### config.mk
export PLATFORM = asap7
export DESIGN_NAME = mem_access_unit_flat
export DESIGN_NICKNAME = d
export VERILOG_FILES = /design/src/rtl/mem_access_pkg.sv /design/src/rtl/mem_access_if.sv /design/src/rtl/mem_access_unit_byte_lane.sv /design/src/rtl/mem_access_unit.sv /design/src/flat_wrapper.sv
export SDC_FILE = /design/constraint.sdc
export NUM_CORES = 1
export LEC_CHECK = 0
export ABC_AREA = 0
export ABC_CLOCK_PERIOD_IN_PS = 577
export BUFFER_PORTS_ARGS = -buffer_cell BUFx2_ASAP7_75t_R
export CAP_MARGIN = 0
export CORE_ASPECT_RATIO = 1.5
export CORE_UTILIZATION = 45
export CORNER = WC
export DETAILED_ROUTE_END_ITERATION = 8
export PLACE_DENSITY_LB_ADDON = 0.3
export SYNTH_ARGS = -nofsm -noshare
export SYNTH_HDL_FRONTEND = slang
export SYNTH_SLANG_ARGS = --single-unit
### constraint.sdc
# times in ps, capacitances in fF
create_clock -name clk -period 577 [get_ports clk]
set_clock_uncertainty 10 [all_clocks]
set_input_delay 86.55 -clock clk [delete_from_list [all_inputs] [get_ports clk]]
set_output_delay 86.55 -clock clk [all_outputs]
set_load 1 [all_outputs]
### src/rtl/mem_access_pkg.sv
// Shared types for the data-memory access unit: op encoding, FSM states,
// default window size and small decode helpers.
package mem_access_pkg;

  localparam int ADDR_BITS_DEFAULT = 12;

  typedef enum logic [2:0] {
    LW  = 3'd0,
    LH  = 3'd1,
    LHU = 3'd2,
    LB  = 3'd3,
    LBU = 3'd4,
    SW  = 3'd5,
    SH  = 3'd6,
    SB  = 3'd7
  } op_e;

  typedef enum logic [1:0] {
    IDLE   = 2'd0,
    ACCESS = 2'd1,
    MERGE  = 2'd2,
    RESP   = 2'd3
  } state_e;

  function automatic logic is_load(op_e op);
    logic r;
    case (op)
      LW, LH, LHU, LB, LBU: r = 1'b1;
      default:              r = 1'b0;
    endcase
    return r;
  endfunction

  // Words need 4-byte alignment, halfwords 2-byte; bytes are always aligned.
  function automatic logic is_misaligned(op_e op, logic [1:0] lo);
    logic r;
    case (op)
      LW, SW:      r = (lo != 2'b00);
      LH, LHU, SH: r = lo[0];
      default:     r = 1'b0;
    endcase
    return r;
  endfunction

endpackage

### src/rtl/mem_access_if.sv
// Request/response and memory-port bundle. The unit takes the slave side;
// the pipeline plus memory take the master side.
interface mem_access_if;
  logic        req_valid;
  logic        req_ready;
  logic [2:0]  req_op;
  logic [31:0] req_addr;
  logic [31:0] req_wdata;
  logic [31:0] req_pc;
  logic        rsp_valid;
  logic [31:0] rsp_rdata;
  logic        rsp_err;
  logic [31:0] mem_addr;
  logic        mem_we;
  logic [31:0] mem_wdata;
  logic [31:0] mem_rdata;

  modport slave (
    input  req_valid, req_op, req_addr, req_wdata, req_pc, mem_rdata,
    output req_ready, rsp_valid, rsp_rdata, rsp_err, mem_addr, mem_we, mem_wdata
  );

  modport master (
    output req_valid, req_op, req_addr, req_wdata, req_pc, mem_rdata,
    input  req_ready, rsp_valid, rsp_rdata, rsp_err, mem_addr, mem_we, mem_wdata
  );
endinterface

### src/rtl/mem_access_unit_byte_lane.sv
// byte_lane_unit: little-endian lane extraction with sign/zero extension,
// and lane replacement for sub-word stores. Purely combinational.
module byte_lane_unit
  import mem_access_pkg::*;
(
  input  op_e         op,
  input  logic [1:0]  lane,
  input  logic [31:0] word,
  input  logic [31:0] sdata,
  output logic [31:0] load_val,
  output logic [31:0] store_word
);

  logic [7:0]  byte_s;
  logic [15:0] half_s;

  // Select the addressed lane, then extend it or splice store data into it.
  always_comb begin
    byte_s     = word[{lane, 3'b000} +: 8];
    half_s     = lane[1] ? word[31:16] : word[15:0];
    load_val   = 32'd0;
    store_word = word;
    case (op)
      LW:  load_val = word;
      LH:  load_val = {{16{half_s[15]}}, half_s};
      LHU: load_val = {16'd0, half_s};
      LB:  load_val = {{24{byte_s[7]}}, byte_s};
      LBU: load_val = {24'd0, byte_s};
      SW:  store_word = sdata;
      SH: begin
        if (lane[1]) begin
          store_word = {sdata[15:0], word[15:0]};
        end else begin
          store_word = {word[31:16], sdata[15:0]};
        end
      end
      SB:  store_word[{lane, 3'b000} +: 8] = sdata[7:0];
      default: begin
        load_val   = 32'd0;
        store_word = word;
      end
    endcase
  end

endmodule

### src/rtl/mem_access_unit.sv
// CPU-side load/store initiator; sub-word stores are read-modify-write.
// Define MEM_ACCESS_DISPLAY_EN to log every memory write in simulation.
module mem_access_unit
  import mem_access_pkg::*;
#(
  parameter int ADDR_BITS = ADDR_BITS_DEFAULT
) (
  input  logic          clk,
  input  logic          reset,
  mem_access_if.slave   bus
);

  state_e      state_r, state_s;
  op_e         op_r, op_s, req_op_s;
  logic [1:0]  lane_r, lane_s;
  logic [31:0] wdata_r, wdata_s;
  logic        req_ready_r, req_ready_s;
  logic        rsp_valid_r, rsp_valid_s;
  logic [31:0] rsp_rdata_r, rsp_rdata_s;
  logic        rsp_err_r, rsp_err_s;
  logic [31:0] mem_addr_r, mem_addr_s;
  logic        mem_we_r, mem_we_s;
  logic [31:0] mem_wdata_r, mem_wdata_s;
  logic        out_of_window_s;
  logic [31:0] load_val_s, store_word_s;

  assign req_op_s        = op_e'(bus.req_op);
  assign out_of_window_s = (bus.req_addr >> ADDR_BITS) != 32'd0;

  byte_lane_unit u_lane (
    .op         (op_r),
    .lane       (lane_r),
    .word       (bus.mem_rdata),
    .sdata      (wdata_r),
    .load_val   (load_val_s),
    .store_word (store_word_s)
  );

  // Next state and next registered outputs; everything idles at zero.
  always_comb begin
    state_s     = state_r;
    op_s        = op_r;
    lane_s      = lane_r;
    wdata_s     = wdata_r;
    req_ready_s = 1'b0;
    rsp_valid_s = 1'b0;
    rsp_rdata_s = 32'd0;
    rsp_err_s   = 1'b0;
    mem_addr_s  = 32'd0;
    mem_we_s    = 1'b0;
    mem_wdata_s = 32'd0;
    case (state_r)
      IDLE: begin
        if (bus.req_valid) begin
          op_s    = req_op_s;
          lane_s  = bus.req_addr[1:0];
          wdata_s = bus.req_wdata;
          if (out_of_window_s || is_misaligned(req_op_s, bus.req_addr[1:0])) begin
            state_s     = RESP;
            rsp_valid_s = 1'b1;
            rsp_err_s   = 1'b1;
          end else begin
            state_s    = ACCESS;
            mem_addr_s = {bus.req_addr[31:2], 2'b00};
            if (req_op_s == SW) begin
              mem_we_s    = 1'b1;
              mem_wdata_s = bus.req_wdata;
            end else begin
              mem_we_s    = 1'b0;
            end
          end
        end else begin
          req_ready_s = 1'b1;
        end
      end
      ACCESS: begin
        if (is_load(op_r)) begin
          state_s     = RESP;
          rsp_valid_s = 1'b1;
          rsp_rdata_s = load_val_s;
        end else if (op_r == SW) begin
          state_s     = RESP;
          rsp_valid_s = 1'b1;
        end else begin
          // The word read this cycle is merged now and written in MERGE.
          state_s     = MERGE;
          mem_addr_s  = mem_addr_r;
          mem_we_s    = 1'b1;
          mem_wdata_s = store_word_s;
        end
      end
      MERGE: begin
        state_s     = RESP;
        rsp_valid_s = 1'b1;
      end
      RESP: begin
        state_s     = IDLE;
        req_ready_s = 1'b1;
      end
      default: begin
        state_s     = IDLE;
        req_ready_s = 1'b1;
      end
    endcase
  end

  // State, request latch and output registers with synchronous reset.
  always_ff @(posedge clk) begin
    if (!reset) begin
      state_r     <= IDLE;
      op_r        <= LW;
      lane_r      <= 2'd0;
      wdata_r     <= 32'd0;
      req_ready_r <= 1'b1;
      rsp_valid_r <= 1'b0;
      rsp_rdata_r <= 32'd0;
      rsp_err_r   <= 1'b0;
      mem_addr_r  <= 32'd0;
      mem_we_r    <= 1'b0;
      mem_wdata_r <= 32'd0;
    end else begin
      state_r     <= state_s;
      op_r        <= op_s;
      lane_r      <= lane_s;
      wdata_r     <= wdata_s;
      req_ready_r <= req_ready_s;
      rsp_valid_r <= rsp_valid_s;
      rsp_rdata_r <= rsp_rdata_s;
      rsp_err_r   <= rsp_err_s;
      mem_addr_r  <= mem_addr_s;
      mem_we_r    <= mem_we_s;
      mem_wdata_r <= mem_wdata_s;
    end
  end

  assign bus.req_ready = req_ready_r;
  assign bus.rsp_valid = rsp_valid_r;
  assign bus.rsp_rdata = rsp_rdata_r;
  assign bus.rsp_err   = rsp_err_r;
  assign bus.mem_addr  = mem_addr_r;
  // Reset low must block the write even mid-operation.
  assign bus.mem_we    = mem_we_r & reset;
  assign bus.mem_wdata = mem_wdata_r;

`ifdef MEM_ACCESS_DISPLAY_EN
  logic [31:0] pc_r;

  // Issuing PC, kept only for the write log.
  always_ff @(posedge clk) begin
    if (!reset) begin
      pc_r <= 32'd0;
    end else if (state_r == IDLE && bus.req_valid) begin
      pc_r <= bus.req_pc;
    end else begin
      pc_r <= pc_r;
    end
  end

  // One log line per memory write cycle.
  always_ff @(posedge clk) begin
    if (mem_we_r && reset) begin
      $display("@%h: *%h <= %h", pc_r, mem_addr_r, mem_wdata_r);
    end
  end
`endif

endmodule

### src/flat_wrapper.sv
// flat-port wrapper written by rule: the top's interface ports become plain ports
module mem_access_unit_flat import mem_access_pkg::*;
#(
  parameter int ADDR_BITS = ADDR_BITS_DEFAULT
)
  (clk, reset, bus_req_valid, bus_req_op, bus_req_addr, bus_req_wdata, bus_req_pc, bus_mem_rdata, bus_req_ready, bus_rsp_valid, bus_rsp_rdata, bus_rsp_err, bus_mem_addr, bus_mem_we, bus_mem_wdata);
  mem_access_if bus_i ();
  input  logic clk;
  input  logic reset;
  input wire logic [$bits(bus_i.req_valid)-1:0] bus_req_valid;
  input wire logic [$bits(bus_i.req_op)-1:0] bus_req_op;
  input wire logic [$bits(bus_i.req_addr)-1:0] bus_req_addr;
  input wire logic [$bits(bus_i.req_wdata)-1:0] bus_req_wdata;
  input wire logic [$bits(bus_i.req_pc)-1:0] bus_req_pc;
  input wire logic [$bits(bus_i.mem_rdata)-1:0] bus_mem_rdata;
  output wire logic [$bits(bus_i.req_ready)-1:0] bus_req_ready;
  output wire logic [$bits(bus_i.rsp_valid)-1:0] bus_rsp_valid;
  output wire logic [$bits(bus_i.rsp_rdata)-1:0] bus_rsp_rdata;
  output wire logic [$bits(bus_i.rsp_err)-1:0] bus_rsp_err;
  output wire logic [$bits(bus_i.mem_addr)-1:0] bus_mem_addr;
  output wire logic [$bits(bus_i.mem_we)-1:0] bus_mem_we;
  output wire logic [$bits(bus_i.mem_wdata)-1:0] bus_mem_wdata;
  assign bus_i.req_valid = bus_req_valid;
  assign bus_i.req_op = bus_req_op;
  assign bus_i.req_addr = bus_req_addr;
  assign bus_i.req_wdata = bus_req_wdata;
  assign bus_i.req_pc = bus_req_pc;
  assign bus_i.mem_rdata = bus_mem_rdata;
  assign bus_req_ready = bus_i.req_ready;
  assign bus_rsp_valid = bus_i.rsp_valid;
  assign bus_rsp_rdata = bus_i.rsp_rdata;
  assign bus_rsp_err = bus_i.rsp_err;
  assign bus_mem_addr = bus_i.mem_addr;
  assign bus_mem_we = bus_i.mem_we;
  assign bus_mem_wdata = bus_i.mem_wdata;
  mem_access_unit #(.ADDR_BITS(ADDR_BITS)) u_core (.clk(clk), .reset(reset), .bus(bus_i));
endmodule
After elaboration in Yosys (flattened, before gate mapping)
Index checks and enable logic that the tools add are counted.
{"block": "totals", "regBits": 123, "in_bits": 134, "output_inout_bits": 100, "word_cells": 83}
{"block": "op_classes", "addsub": 1, "n_eq_ne": 16, "n_shift": 3, "muxes": 39, "bitwise": 1, "reduce_logical": 12}
{"op": "2-to-1 mux 32 bit", "count": 10}
{"op": "case mux 32 bit (2 select lines)", "count": 3}
{"op": "case mux 32 bit (5 select lines)", "count": 1}
{"op": "bitwise mux 32 bit", "count": 1}
{"op": "nonzero test 32 bit", "count": 1}
{"op": "variable shift 8 x 7 -> 32 bit, first input constant", "count": 1}
{"op": "indexed part select 32 x 6 -> 8 bit", "count": 1}
{"op": "indexed part select 8 x 7 -> 32 bit", "count": 1}
{"op": "equality test 3 bit, second input constant", "count": 6}
{"op": "2-to-1 mux 16 bit", "count": 1}
{"op": "2-to-1 mux 1 bit", "count": 15}
{"op": "equality test 3 x 2 -> 1 bit, second input constant", "count": 3}
{"op": "case mux 2 bit (4 select lines)", "count": 1}
{"op": "negator 5 -> 7 bit", "count": 1}
{"op": "equality test 3 x 1 -> 1 bit, second input constant", "count": 2}
{"op": "logical NOT 3 bit", "count": 2}
{"op": "2-to-1 mux 2 bit", "count": 3}
{"op": "case mux 1 bit (2 select lines)", "count": 3}
{"op": "OR reduction 5 bit", "count": 1}
{"op": "equality test 2 bit, second input constant", "count": 2}
{"op": "AND reduction 2 bit", "count": 2}
{"op": "!= test 3 x 1 -> 1 bit, second input constant", "count": 1}
{"op": "case mux 1 bit (3 select lines)", "count": 1}
{"op": "AND reduction 3 bit", "count": 1}
{"op": "other kinds (8)", "count": 8}

Longest topological paths before layout
Gate-level depths: netlist (run 1).
{"block": "depth", "depth_word": 9, "depth_mapped": 9, "ltp_nobuf": 5}

By module
Synthesis (run 1) repeated with hierarchy kept, for this count alone.
{"block": "unflattened", "hier_cells": 766, "area_unflattened_um2": 91.067}
{"module": "mem_access_unit", "n_inst": 1, "cells_each": 560, "area_per_inst_um2": 69.226, "seq_area_each_um2": 34.117}
{"module": "byte_lane_unit", "n_inst": 1, "cells_each": 206, "area_per_inst_um2": 21.841, "seq_area_each_um2": 0.000}

Worst setup path before layout (run 1)
Ideal clock, no wire load.
{"block": "synth_timing", "path_kind": "input-to-reg", "startpoint": "in bus_req_addr[14]", "endpoint": "reg u_core.mem_wdata_r[23], in the netlist u_core.bus.mem_wdata[23]", "setup_ps": 27.3, "t_arrival_ps": 413.5, "required_ps": 539.7, "path_slack_ps": 126.2, "cell_stages": 7, "n_path_buf": 2, "cell_sequence": "OR4x1 > OR5x1 > NOR2x1 > AND4x2 > BUFx6f > AO32x1 > BUFx3"}
{"block": "synth_between", "elab_chain_len": 5}
{"element": "start: declaration", "line_no": "flat_wrapper.sv:12", "text": "input wire logic [$bits(bus_i.req_addr)-1:0] bus_req_addr;"}
{"element": "nonzero test 32 bit", "line_no": "mem_access_unit.sv:28", "text": "assign out_of_window_s = (bus.req_addr >> ADDR_BITS) != 32'd0;"}
{"element": "logical OR 1 bit", "line_no": "mem_access_unit.sv:58", "text": "if (out_of_window_s || is_misaligned(req_op_s, bus.req_addr[1:0])) begin"}
{"element": "2-to-1 mux 32 bit", "line_no": "mem_access_unit.sv:58"}
{"element": "2-to-1 mux 32 bit", "line_no": "mem_access_unit.sv:54", "text": "if (bus.req_valid) begin"}
{"element": "case mux 32 bit (2 select lines)", "line_no": "mem_access_unit.sv:52", "text": "case (state_r)"}
{"element": "end signal: assignment", "line_no": "mem_access_unit.sv:132", "text": "mem_wdata_r <= mem_wdata_s;"}
{"element": "end: declaration", "line_no": "mem_access_unit.sv:23", "text": "logic [31:0] mem_wdata_r, mem_wdata_s;"}
Every way passes these cells.
A chain may end at the register's enable or synchronous reset.

Worst setup path after layout (run 1)
{"block": "layout_timing", "startpoint": "reg u_core.state_r[1]", "endpoint": "reg u_core.rsp_rdata_r[28], in the netlist u_core.bus.rsp_rdata[28]"}
{"block": "layout_between", "elab_chain_len": 2}
{"element": "start: declaration", "line_no": "mem_access_unit.sv:13", "text": "state_e state_r, state_s;"}
{"element": "start signal: assignment", "line_no": "mem_access_unit.sv:122", "text": "state_r <= state_s;"}
{"element": "equality test 2 x 1 -> 1 bit", "line_no": "mem_access_unit.sv:52"}
{"element": "AND reduction 3 bit (no source line)"}
{"element": "end signal: assignment", "line_no": "mem_access_unit.sv:128", "text": "rsp_rdata_r <= rsp_rdata_s;"}
{"element": "end: declaration", "line_no": "mem_access_unit.sv:19", "text": "logic [31:0] rsp_rdata_r, rsp_rdata_s;"}
Every way passes these cells.

==> results by group, run 1 <==
Status
  • Run status: finished, final reports clean

STA
  • Hold WS: 4.75 ps
  • Unrepaired setup endpoints after global routing: no
  • Worst-Margin Slew: 273 ps
  • Fmax: 2080 MHz
  • Setup TNS: 0 ps
  • Slew headroom: 0.146
  • Min Tclk post-route: 480 ps
  • Hold Fails Final Rpt: 0
  • Final setup viols: 0
  • Tcrit/Tclk final: 0.832
  • Fin. max-slew vios: 0

Yosys
  • Cell taking the most area after synthesis: DFFHQNx1
  • Share of synthesized registers carrying an async set or reset: 0
  • Flops & latches, synth: 101
  • Netlist area before placement: 78.3 µm²
  • Netlist cell types: 26
  • Avg Inst Size Synth: 0.118 µm²
  • Largest cells by area after synthesis: DFFHQNx1, AO32x1, BUFx2, AO21x1, INVx1
  • Post-synth top area share: 0.376
  • Synth Instances: 664
  • Sequential area share after synthesis: 0.376
  • Synth cell count leaders: DFFHQNx1, INVx1, BUFx2, AO32x1, AO21x1
  • Top FF cell, synth: DFFHQNx1
  • Most frequent cell after synthesis: DFFHQNx1
  • Ys Warns: 1

Place
  • HPWL after DPL: 1.57 mm
  • Routability congestion estimate: 0.585
  • Input/output buffers: 179
  • # placed instances: 875

Global routing
  • Global-route wire length before repair: 2.95 mm
  • GRT Total Usage: 0.101
  • Global route total overflow: 0
  • Vias in the first global route: 5808
  • Pin count of the biggest net entering global routing: 58

CTS
  • CTS max path bufs: 2
  • Post-CTS Setup Bufs: 0
  • Clock Latency Late Sink: 97 ps
  • CTS Root Cell: BUFx4
  • Hold_buf cts: 0
  • CTS tree: built
  • CTS Buf Count: 9
  • # resized after CTS: 0
  • Clock Pin Slew Worst Setup and Hold Paths: 46 ps
  • CTS H-tree depth: 3
  • # clock sinks: 101

Die
  • # IOs: 234
  • Die height: 18.2 µm
  • Core box area: 170 µm²
  • Rows: 59
  • Die ar.: 232 µm²
  • Starting Density: 0.460
  • Die width: 12.8 µm

Drt
  • Drt wl/cell: 2.20 µm
  • WL M2: 657 µm
  • Post-route DRC: 0
  • Vias: 6301
  • DR WL M3: 1.01 mm
  • Drt first pass iters: 4
  • DR WL M4: 226 µm
  • Vias per cell: 6.92
  • Post-Route WL: 2.01 mm
  • 1st-iter DRT viols: 169
  • ANT nets after route: 0

Finish
  • Area growth syn-to-layout: 15.8%
  • ANT cells: 0
  • Nets@finish: 921
  • Final core occ: 0.532
  • Share of cells above drive strength 1: 0.442
  • Post-Layout Cell Count: 910

Setup path
  • CP required: 644 ps
  • Crit path kind: flop to flop
  • Crit-path max FO: 17
  • CP Launch Type: flop
  • Crit end category: flop
  • Critical path arrival: 547 ps

Pwr
  • P per Cell Area: 4030 nW/µm²
  • Leak pwr: 1140 nW
  • Max IR drop VDD: 1.90 mV

Worst hold path
  • Hold Path Class: input pin to flop

Flow run
  • Max_cap viols: 0
[metal layers]
| layer | vias up | global-route usage | share of wire |
|---|---|---|---|
| M7 | - | 0 | 0 |
| M4 | 108 | 0.0376 | 0.11 |
| M5 | 0 | 0.0413 | 0.056 |
| M3 | 508 | 0.215 | 0.50 |
| M2 | 3250 | 0.197 | 0.33 |
| M6 | 0 | 0 | 0 |
| M1 | 2435 | - | - |
[path summary, 6_finish.rpt]
| check | from | endpoint | slack (ps) | cells after the start |
|---|---|---|---|---|
| setup / recovery | u_core.state_r[1] | u_core.bus.rsp_rdata[28] | 97 | 5 |
| hold / removal | bus_req_wdata[20] | u_core.bus.mem_wdata[20] | 5 | 2 |
| setup reg to reg | u_core.state_r[1] | u_core.bus.rsp_rdata[28] | 97 | 5 |
| hold reg to reg | u_core.state_r[0] | u_core.bus.req_ready | 115 | 2 |
[cell type report]
type	count	area [µm²]
Inverter	97	4.26
Tie cell	22	0.962
Fill cell	923	79.7
Clock buffer	10	1.12
Multi-Input combinational cell	348	35.4
Sequential cell	101	29.5
Clock inverter	6	0.831
Tap cell	118	3.44
Timing Repair Buffer	208	15.3
[power by group]
group	switching, mW	internal (mW)	leakage (nW)
Combinational	0.0457	0.0434	852
Clock	0.0599	0.0340	30.8
Sequential	0.00680	0.175	262
Total	0.112	0.252	1140
[flip-flops by register name, indices dropped and copies added (netlist names), 2 cells and up]
register / flops
u_core.bus.mem_addr: 10
u_core.lane_r: 2
u_core.op_r: 3
u_core.wdata_r: 16
u_core.state_r: 2
u_core.bus.mem_wdata: 32
u_core.bus.rsp_rdata: 32
[cell families (layout without fill, tap and decap cells)]
group / Yosys count / in the layout / synth area share
buf+inv: 214 / 321 / 0.172
compound gates: 208 / 208 / 0.289
simple gates: 139 / 139 / 0.160
flops: 101 / 101 / 0.376
other cells: 1 / 22 / 0.000559
xor+xnor: 1 / 1 / 0.00205
[through the flow]
step	cell area [µm²]	power, mW	worst slack [ps]
floorplan	79.2	0.260	126
global placement	87.3	0.275	76.8
detailed placement	87.3	0.276	73.8
CTS	89.3	0.363	106
global route	90.7	0.375	89.6
finish	90.7	0.365	97.0
[layout by cell type (no fill, tap or decap), drive strengths merged]
master,Yosys,layout
BUF,117,218
INV,97,102
DFFHQN,101,101
AO32,57,57
AO21,52,52
AND2,37,37
OA21,37,37
NAND2,30,30
OA211,26,26
AO22,24,24
OR2,22,22
TIELO,1,22
AND3,16,16
AND4,14,14
NOR2,12,12
OAI21,10,10
OR4,4,4
OR3,2,2
NOR3,1,1
XOR2,1,1
OA31,1,1
OR5,1,1
AOI21,1,1
CKINVDC,0,1
[worst max-delay path, stage by stage, from the launching register on]
cell and delay [ps]:
DFFHQNx1 113, AND2x2 76, AND4x1 66, BUFx2 69
AND2x2 77, AO21x1 44
Note: power is estimated with default switching activity, not from simulation.
==> run 2, diff against run 1 <==
--- a/config.mk
+++ b/config.mk
@@ -6,7 +6,7 @@
 export NUM_CORES = 1
 export LEC_CHECK = 0
 export ABC_AREA = 0
-export ABC_CLOCK_PERIOD_IN_PS = 577
+export ABC_CLOCK_PERIOD_IN_PS = 390
 export BUFFER_PORTS_ARGS = -buffer_cell BUFx2_ASAP7_75t_R
 export CAP_MARGIN = 0
 export CORE_ASPECT_RATIO = 1.5
==> constraint.sdc (replaced) <==
# times in ps, capacitances in fF
create_clock -name clk -period 390 [get_ports clk]
set_clock_uncertainty 10 [all_clocks]
set_input_delay 58.5 -clock clk [delete_from_list [all_inputs] [get_ports clk]]
set_output_delay 58.5 -clock clk [all_outputs]
set_load 1 [all_outputs]
==> results by group, run 2 (synthesis results as in run 1) <==
Flow run
  • Max_cap viols: 0 (unchanged)

Place
  • Placed Area: 89.7 µm² (+2.7%)
  • Routability congestion estimate: 0.602 (+2.9%)
  • Input/output buffers: 179 (unchanged)
  • Pre-CTS WS: -25.9 ps (-99.7 ps)
  • HPWL after DPL: 1.63 mm (+3.3%)

Finish
  • Area growth syn-to-layout: 28.1%
  • Final core occ: 0.589 (+0.0568)
  • Reg area: 29.5 µm² (unchanged)
  • FILL cells: 861 (-6.7%)
  • Nets@finish: 1029 (+12%)
  • Most common cell after layout, fill and taps aside: BUFx2
  • Area of the multi-input gates: 36.0 µm² (+1.7%)
  • ANT cells: 0 (unchanged)
  • Most frequent cells in the layout: BUFx2, DFFHQNx1, INVx1
  • Share of cells above drive strength 1: 0.524 (+0.0825)
  • Post-route cell area: 100 µm² (+11%)

Setup path
  • CP max stage delay: 100 ps (-13 ps)
  • Crit-path max FO: 8 (-9)
  • Crit-path slowest cell: DFFHQNx1
  • Most frequent CP cell: AO21x1
  • CP Cell Sequence: BUFx3 -> AO21x1 -> AND4x2 -> AND3x4 -> OA21x2 -> AO21x1
  • CP Launch Type: flop
  • CP required: 457 ps (-187 ps)
  • Crit path kind: flop to flop
  • Crit end category: flop
  • Critical path arrival: 460 ps (-87 ps)

CTS
  • CTS Buf Count: 9 (unchanged)
  • Clock Pin Slew Worst Setup and Hold Paths: 49 ps (+3 ps)
  • CTS Root Cell: BUFx4
  • CTS H-tree depth: 3 (unchanged)
  • # clock sinks: 101 (unchanged)
  • CTS max path bufs: 2 (unchanged)
  • Clock Latency Late Sink: 99 ps (+2 ps)
  • CTS tree: built

Worst hold path
  • Hold Path Class: input pin to flop

Drt
  • Vias: 6816 (+8.2%)
  • DR WL M4: 232 µm (+2.7%)
  • WL M2: 686 µm (+4.4%)
  • Post-route DRC: 0 (unchanged)
  • 1st-iter DRT viols: 144 (-15%)
  • Post-Route WL: 2.16 mm (+7.8%)
  • Vias per cell: 6.70 (-3.3%)
  • ANT nets after route: 0 (unchanged)
  • DR WL M3: 1.12 mm (+11%)
  • Drt first pass iters: 4 (unchanged)
  • Drt wl/cell: 2.12 µm (-3.6%)

Global routing
  • GRT Total Usage: 0.108 (+0.00738)
  • Pin count of the biggest net entering global routing: 58 (unchanged)
  • Global-route wire length before repair: 3.20 mm (+8.3%)
  • Global route total overflow: 0 (unchanged)
  • Vias in the first global route: 6470 (+11%)

Die
  • Starting Density: 0.460 (unchanged)
  • Core box area: 170 µm² (unchanged)
  • Die height: 18.2 µm (unchanged)
  • Rows: 59 (unchanged)
  • Die ar.: 232 µm² (unchanged)
  • Die width: 12.8 µm (unchanged)
  • # IOs: 234 (unchanged)

STA
  • Tcrit/Tclk final: 1.01 (+0.177)
  • Hold Fails Final Rpt: 0 (unchanged)
  • Final worst setup slack: -3.49 ps (-101 ps)
  • Min Tclk post-route: 393 ps (-86.5 ps)
  • Unrepaired setup endpoints after global routing: yes
  • Final setup viols: 8 (+8)
  • Fmax: 2540 MHz (+22%)
  • Worst-Margin Slew: 194 ps (-79.6 ps)
  • Slew headroom: 0.394 (+0.249)
  • Fin. max-slew vios: 0 (unchanged)
  • Setup TNS: -13.9 ps (-13.9 ps)

Status
  • Violated checks: setup timing
  • Run status: finished, violations left

Pwr
  • Leak pwr: 1340 nW (+17%)
  • Max IR drop VDD: 2.87 mV (+51%)
  • P per Cell Area: 5830 nW/µm² (+45%)
## run 2: layer usage
layer	up-vias	global-route usage	share of wire
M3	551	0.236	0.52
M5	0	0.0406	0.055
M7	-	0	0
M6	0	0	0
M1	2653	-	-
M2	3486	0.212	0.32
M4	126	0.0352	0.11
## run 2: worst paths after layout
kind,depth (start not counted),to,slack [ps],start
setup / recovery,6,u_core.bus.rsp_rdata[28],-3,u_core.op_r[1]
hold reg to reg,2,u_core.bus.req_ready,113,u_core.state_r[0]
hold / removal,3,u_core.bus.mem_wdata[2],4,bus_req_wdata[2]
setup reg to reg,6,u_core.bus.rsp_rdata[28],-3,u_core.op_r[1]
## run 2: metrics by stage
stage               power, mW  std cells  hold slack (ps)
global placement        0.414        900             85.3
global route            0.600       1018            0.160
CTS                     0.576        986           0.0101
floorplan               0.385        685             61.2
detailed placement      0.416        900             85.0
finish                  0.585       1018             4.24
## run 2: area by class of cell
| cell class | instances | share of cell area |
|---|---|---|
| clock buffers | 11 | 0.0155 |
| clock inverters | 5 | 0.00785 |
| inverters | 97 | 0.0427 |
| multi-input cells | 349 | 0.358 |
| flip-flops and latches | 101 | 0.294 |
| well taps | 118 | 0.0343 |
| tie cells | 22 | 0.00959 |
| repair buffers | 315 | 0.238 |
## run 2: worst max-delay path: cells and delay by family, from the launching register on
kind                   cells  cell delay (ps)
AOI/OAI and AO/OA          3              116
buffers and inverters      1               36
DFF                        1              100
and+or+nand+nor            2              108
## run 2: where the power goes
part	leakage, nW	internal [mW]	switching, mW
registers	262	0.258	0.00894
clock network	39.1	0.0693	0.0895
logic	1040	0.0817	0.0764
## run 2: repair_timing
action / in CTS / in global routing
resized for setup: 4 / 21
hold endpoints to repair: 66 / 21
setup buffers: 2 / 10
hold buffers: 67 / 21
endpoints found under the setup margin: 39 / 56
pin swaps: 1 / 3
cloned: 1 / 1
==> run 3, diff against run 2 <==
--- a/config.mk
+++ b/config.mk
@@ -6,7 +6,7 @@
 export NUM_CORES = 1
 export LEC_CHECK = 0
 export ABC_AREA = 0
-export ABC_CLOCK_PERIOD_IN_PS = 390
+export ABC_CLOCK_PERIOD_IN_PS = 350
 export BUFFER_PORTS_ARGS = -buffer_cell BUFx2_ASAP7_75t_R
 export CAP_MARGIN = 0
 export CORE_ASPECT_RATIO = 1.5
@@ -16,4 +16,6 @@
 export PLACE_DENSITY_LB_ADDON = 0.3
 export SYNTH_ARGS = -nofsm -noshare
 export SYNTH_HDL_FRONTEND = slang
+export SYNTH_HIERARCHICAL = 1
+export SYNTH_MINIMUM_KEEP_SIZE = 0
 export SYNTH_SLANG_ARGS = --single-unit
==> constraint.sdc (replaced) <==
# times in ps, capacitances in fF
create_clock -name clk -period 350 [get_ports clk]
set_clock_uncertainty 10 [all_clocks]
set_input_delay 52.5 -clock clk [delete_from_list [all_inputs] [get_ports clk]]
set_output_delay 52.5 -clock clk [all_outputs]
set_load 1 [all_outputs]
==> results by group, run 3 <==
Status
  • Run status: finished, violations left
  • Violated checks: setup timing

Setup path
  • CP Cell Sequence: INVx2 -> BUFx3 -> AND2x2 -> AO32x1 -> AO221x1 -> AO32x1
  • Crit-path slowest cell: DFFHQNx1
  • Most frequent CP cell: AO32x1
  • R2R depth: 6 (unchanged)
  • Critical path arrival: 495 ps (+34 ps)
  • Crit end category: flop
  • Crit-path max FO: 16 (+8)
  • CP max stage delay: 87 ps (-14 ps)
  • Crit path kind: flop to flop
  • Critical path depth: 6 (unchanged)
  • Family with the most delay on the worst path: compound AO/OA/AOI/OAI gates
  • CP Launch Type: flop
  • CP required: 443 ps (-14 ps)
  • WP buf/inv: 2 (+1)

Global routing
  • M2 Use GR: 0.204 (-0.00780)
  • GRT Total Usage: 0.109 (+0.000522)
  • Vias in the first global route: 7216 (+12%)
  • Pin count of the biggest net entering global routing: 39 (-33%)
  • Global route total overflow: 0 (unchanged)
  • Global route hottest layer: M3
  • GR M3 Demand/Resource: 0.232 (-0.00466)
  • M4 Use GR: 0.0364 (+0.00126)
  • Global-route wire length before repair: 3.55 mm (+11%)

Yosys
  • Largest cells by area after synthesis: DFFHQNx1, BUFx2, AND2x2, AO32x1, INVx1
  • Flops & latches, synth: 117 (+16%)
  • Synth cell count leaders: INVx1, DFFHQNx1, BUFx2, AND2x2, AO32x1
  • Simple-Gate Fraction of Synth Area: 0.176 (+0.0160)
  • XOR/XNOR share of the synthesized area: 0.00176 (-0.000287)
  • Top FF cell, synth: DFFHQNx1
  • Post-synth top area share: 0.375 (-0.00145)
  • Netlist area before placement: 91.1 µm² (+16%)
  • Ys Warns: 34 (+33)
  • Synth Instances: 766 (+15%)
  • Most frequent cell after synthesis: INVx1
  • Share of synthesized registers carrying an async set or reset: 0 (unchanged)
  • Complex-gate fraction of the synthesized area: 0.260 (-0.0293)
  • Sequential area share after synthesis: 0.375 (-0.00145)
  • Largest family of logic cells by synthesized area: compound AO/OA/AOI/OAI gates
  • Adder-cell share of the synthesized area: 0 (unchanged)
  • Cell taking the most area after synthesis: DFFHQNx1
  • Avg Inst Size Synth: 0.119 µm² (+0.81%)
  • Netlist cell types: 31 (+19%)

Place
  • Pre-CTS WS: -59.8 ps (-33.9 ps)
  • Input/output buffers: 179 (unchanged)
  • HPWL after DPL: 1.80 mm (+11%)
  • Routability congestion estimate: 0.621 (+3.1%)

Die
  • Rows: 64 (+8.5%)
  • Core box area: 200 µm² (+17%)
  • # IOs: 234 (unchanged)
  • Die ar.: 264 µm² (+14%)
  • Die height: 19.4 µm (+7.0%)
  • Starting Density: 0.456 (-0.00372)
  • Die width: 13.6 µm (+6.6%)

Worst hold path
  • Hold Path Class: input pin to flop
  • Worst hold path depth: 4 (+1)

STA
  • Final setup viols: 64 (+56)
  • Fin. max-slew vios: 0 (unchanged)
  • Fmax: 2490 MHz (-2.0%)
  • Tcrit/Tclk final: 1.15 (+0.139)
  • Final worst setup slack: -51.7 ps (-48.2 ps)
  • Min Tclk post-route: 402 ps (+8.23 ps)
  • Hold Fails Final Rpt: 0 (unchanged)
  • Slew headroom: 0.606 (+0.211)
  • Worst-Margin Slew: 126 ps (-67.6 ps)
  • Unrepaired setup endpoints after global routing: yes

CTS
  • Clock Latency Late Sink: 126 ps (+27 ps)
  • # clock sinks: 117 (+16%)
  • CTS tree: built
  • CTS Buf Count: 17 (+8)
  • CTS H-tree depth: 4 (+1)
  • Clock Pin Slew Worst Setup and Hold Paths: 21 ps (-28 ps)
  • CTS Root Cell: BUFx4
  • CTS max path bufs: 2 (unchanged)

Flow run
  • Max_cap viols: 0 (unchanged)

Drt
  • Vias: 7798 (+14%)
  • 1st-iter DRT viols: 232 (+61%)
  • Post-route DRC: 0 (unchanged)
  • Drt wl/cell: 2.02 µm (-5.0%)
  • Post-Route WL: 2.41 mm (+11%)
  • Vias per cell: 6.54 (-2.4%)
  • ANT nets after route: 0 (unchanged)
  • Drt first pass iters: 4 (unchanged)

Pwr
  • Max IR drop VDD: 3.02 mV (+5.1%)
  • Leak pwr: 1650 nW (+23%)
  • P per Cell Area: 7850 nW/µm² (+35%)

Finish
  • Share of cells above drive strength 1: 0.602 (+0.0774)
  • Nets@finish: 1186 (+15%)
  • Most frequent cells in the layout: BUFx2, INVx1, DFFHQNx1
  • ANT cells: 0 (unchanged)
  • FILL cells: 1085 (+26%)
  • Area growth syn-to-layout: 31.7%
  • Most common cell after layout, fill and taps aside: BUFx2
  • Final core occ: 0.601 (+0.0116)
[run 3: cell count changes after synthesis, moves of 9 or more]
cell,previous run,this run
AO21x1,52,43
OA211x2,26,40
OA21x2,37,13
AO222x2,0,15
NAND2x1,30,5
AO21x2,0,10
INVx1,97,122
BUFx2,82,102
DFFHQNx1,101,117
AO221x1,0,24
AND2x2,37,83
OR2x2,22,40
AO22x1,24,1
[run 3: power by group]
part	total, mW	internal [mW]	leakage (nW)	switching [mW]
clock network	0.369	0.233	111	0.135
registers	0.346	0.340	305	0.00527
logic	0.227	0.124	1240	0.102
total	0.942	0.698	1650	0.242
[run 3: area by class of cell]
class / instances / area (µm²) / share of cell area
repair buffers: 387 / 29.6 / 0.247
tie cells: 22 / 0.962 / 0.00802
flip-flops and latches: 117 / 34.1 / 0.284
well taps: 128 / 3.73 / 0.0311
clock inverters: 8 / 0.700 / 0.00583
clock buffers: 24 / 4.83 / 0.0402
multi-input cells: 383 / 40.4 / 0.337
inverters: 124 / 5.63 / 0.0469
[run 3: kinds of logic after synthesis]
| kind of cell | after synthesis |
|---|---|
| buf+inv | 265 |
| compound gates | 203 |
| simple gates | 179 |
| flops | 117 |
| xor+xnor | 1 |
| other cells | 1 |
[run 3: worst paths after layout]
| path | from | endpoint | slack, ps |
|---|---|---|---|
| min reg2reg | u_core/bus.mem_addr[9] | u_core/bus.mem_addr[9] | 120 |
| max | u_core/op_r[1] | u_core/bus.mem_wdata[16] | -52 |
| max reg2reg | u_core/op_r[1] | u_core/bus.mem_wdata[16] | -52 |
| min | bus_req_wdata[27] | u_core/bus.mem_wdata[27] | 5 |
[run 3: metal layers]
metal,part of all wire,vias up,wire [µm]
M4,0.090,128,218
M7,0,-,0
M6,0,0,0
M2,0.33,4071,785
M5,0.064,0,155
M3,0.52,505,1250
M1,-,3094,-
[run 3: worst min-delay path, delay by kind of cell]
| family | cells | cell delay (ps) |
|---|---|---|
| AOI/OAI and AO/OA | 1 | 28 |
| buffers and inverters | 3 | 77 |
[run 3: through the flow]
| stage | cell area [µm²] | hold slack (ps) | cells | TNS [ps] | power, mW |
|---|---|---|---|---|---|
| detailed placement | 103 | 81.9 | 1012 | -3514 | 0.556 |
| finish | 120 | 4.60 | 1193 | -2614 | 0.942 |
| global route | 120 | 0.00447 | 1193 | -3260 | 0.965 |
| CTS | 117 | 0.445 | 1158 | -2422 | 0.936 |
| floorplan | 92.8 | 40.4 | 787 | -2753 | 0.519 |
| global placement | 103 | 80.6 | 1012 | -3441 | 0.555 |
[run 3: what timing repair did]
action / in CTS / in global routing
endpoints found under the setup margin: 69 / 91
pin swaps: 20 / 11
hold buffers: 111 / 35
resized for setup: 15 / 6
hold endpoints to repair: 107 / 34
gates cloned: 2 / 0
setup buffers: 1 / 1
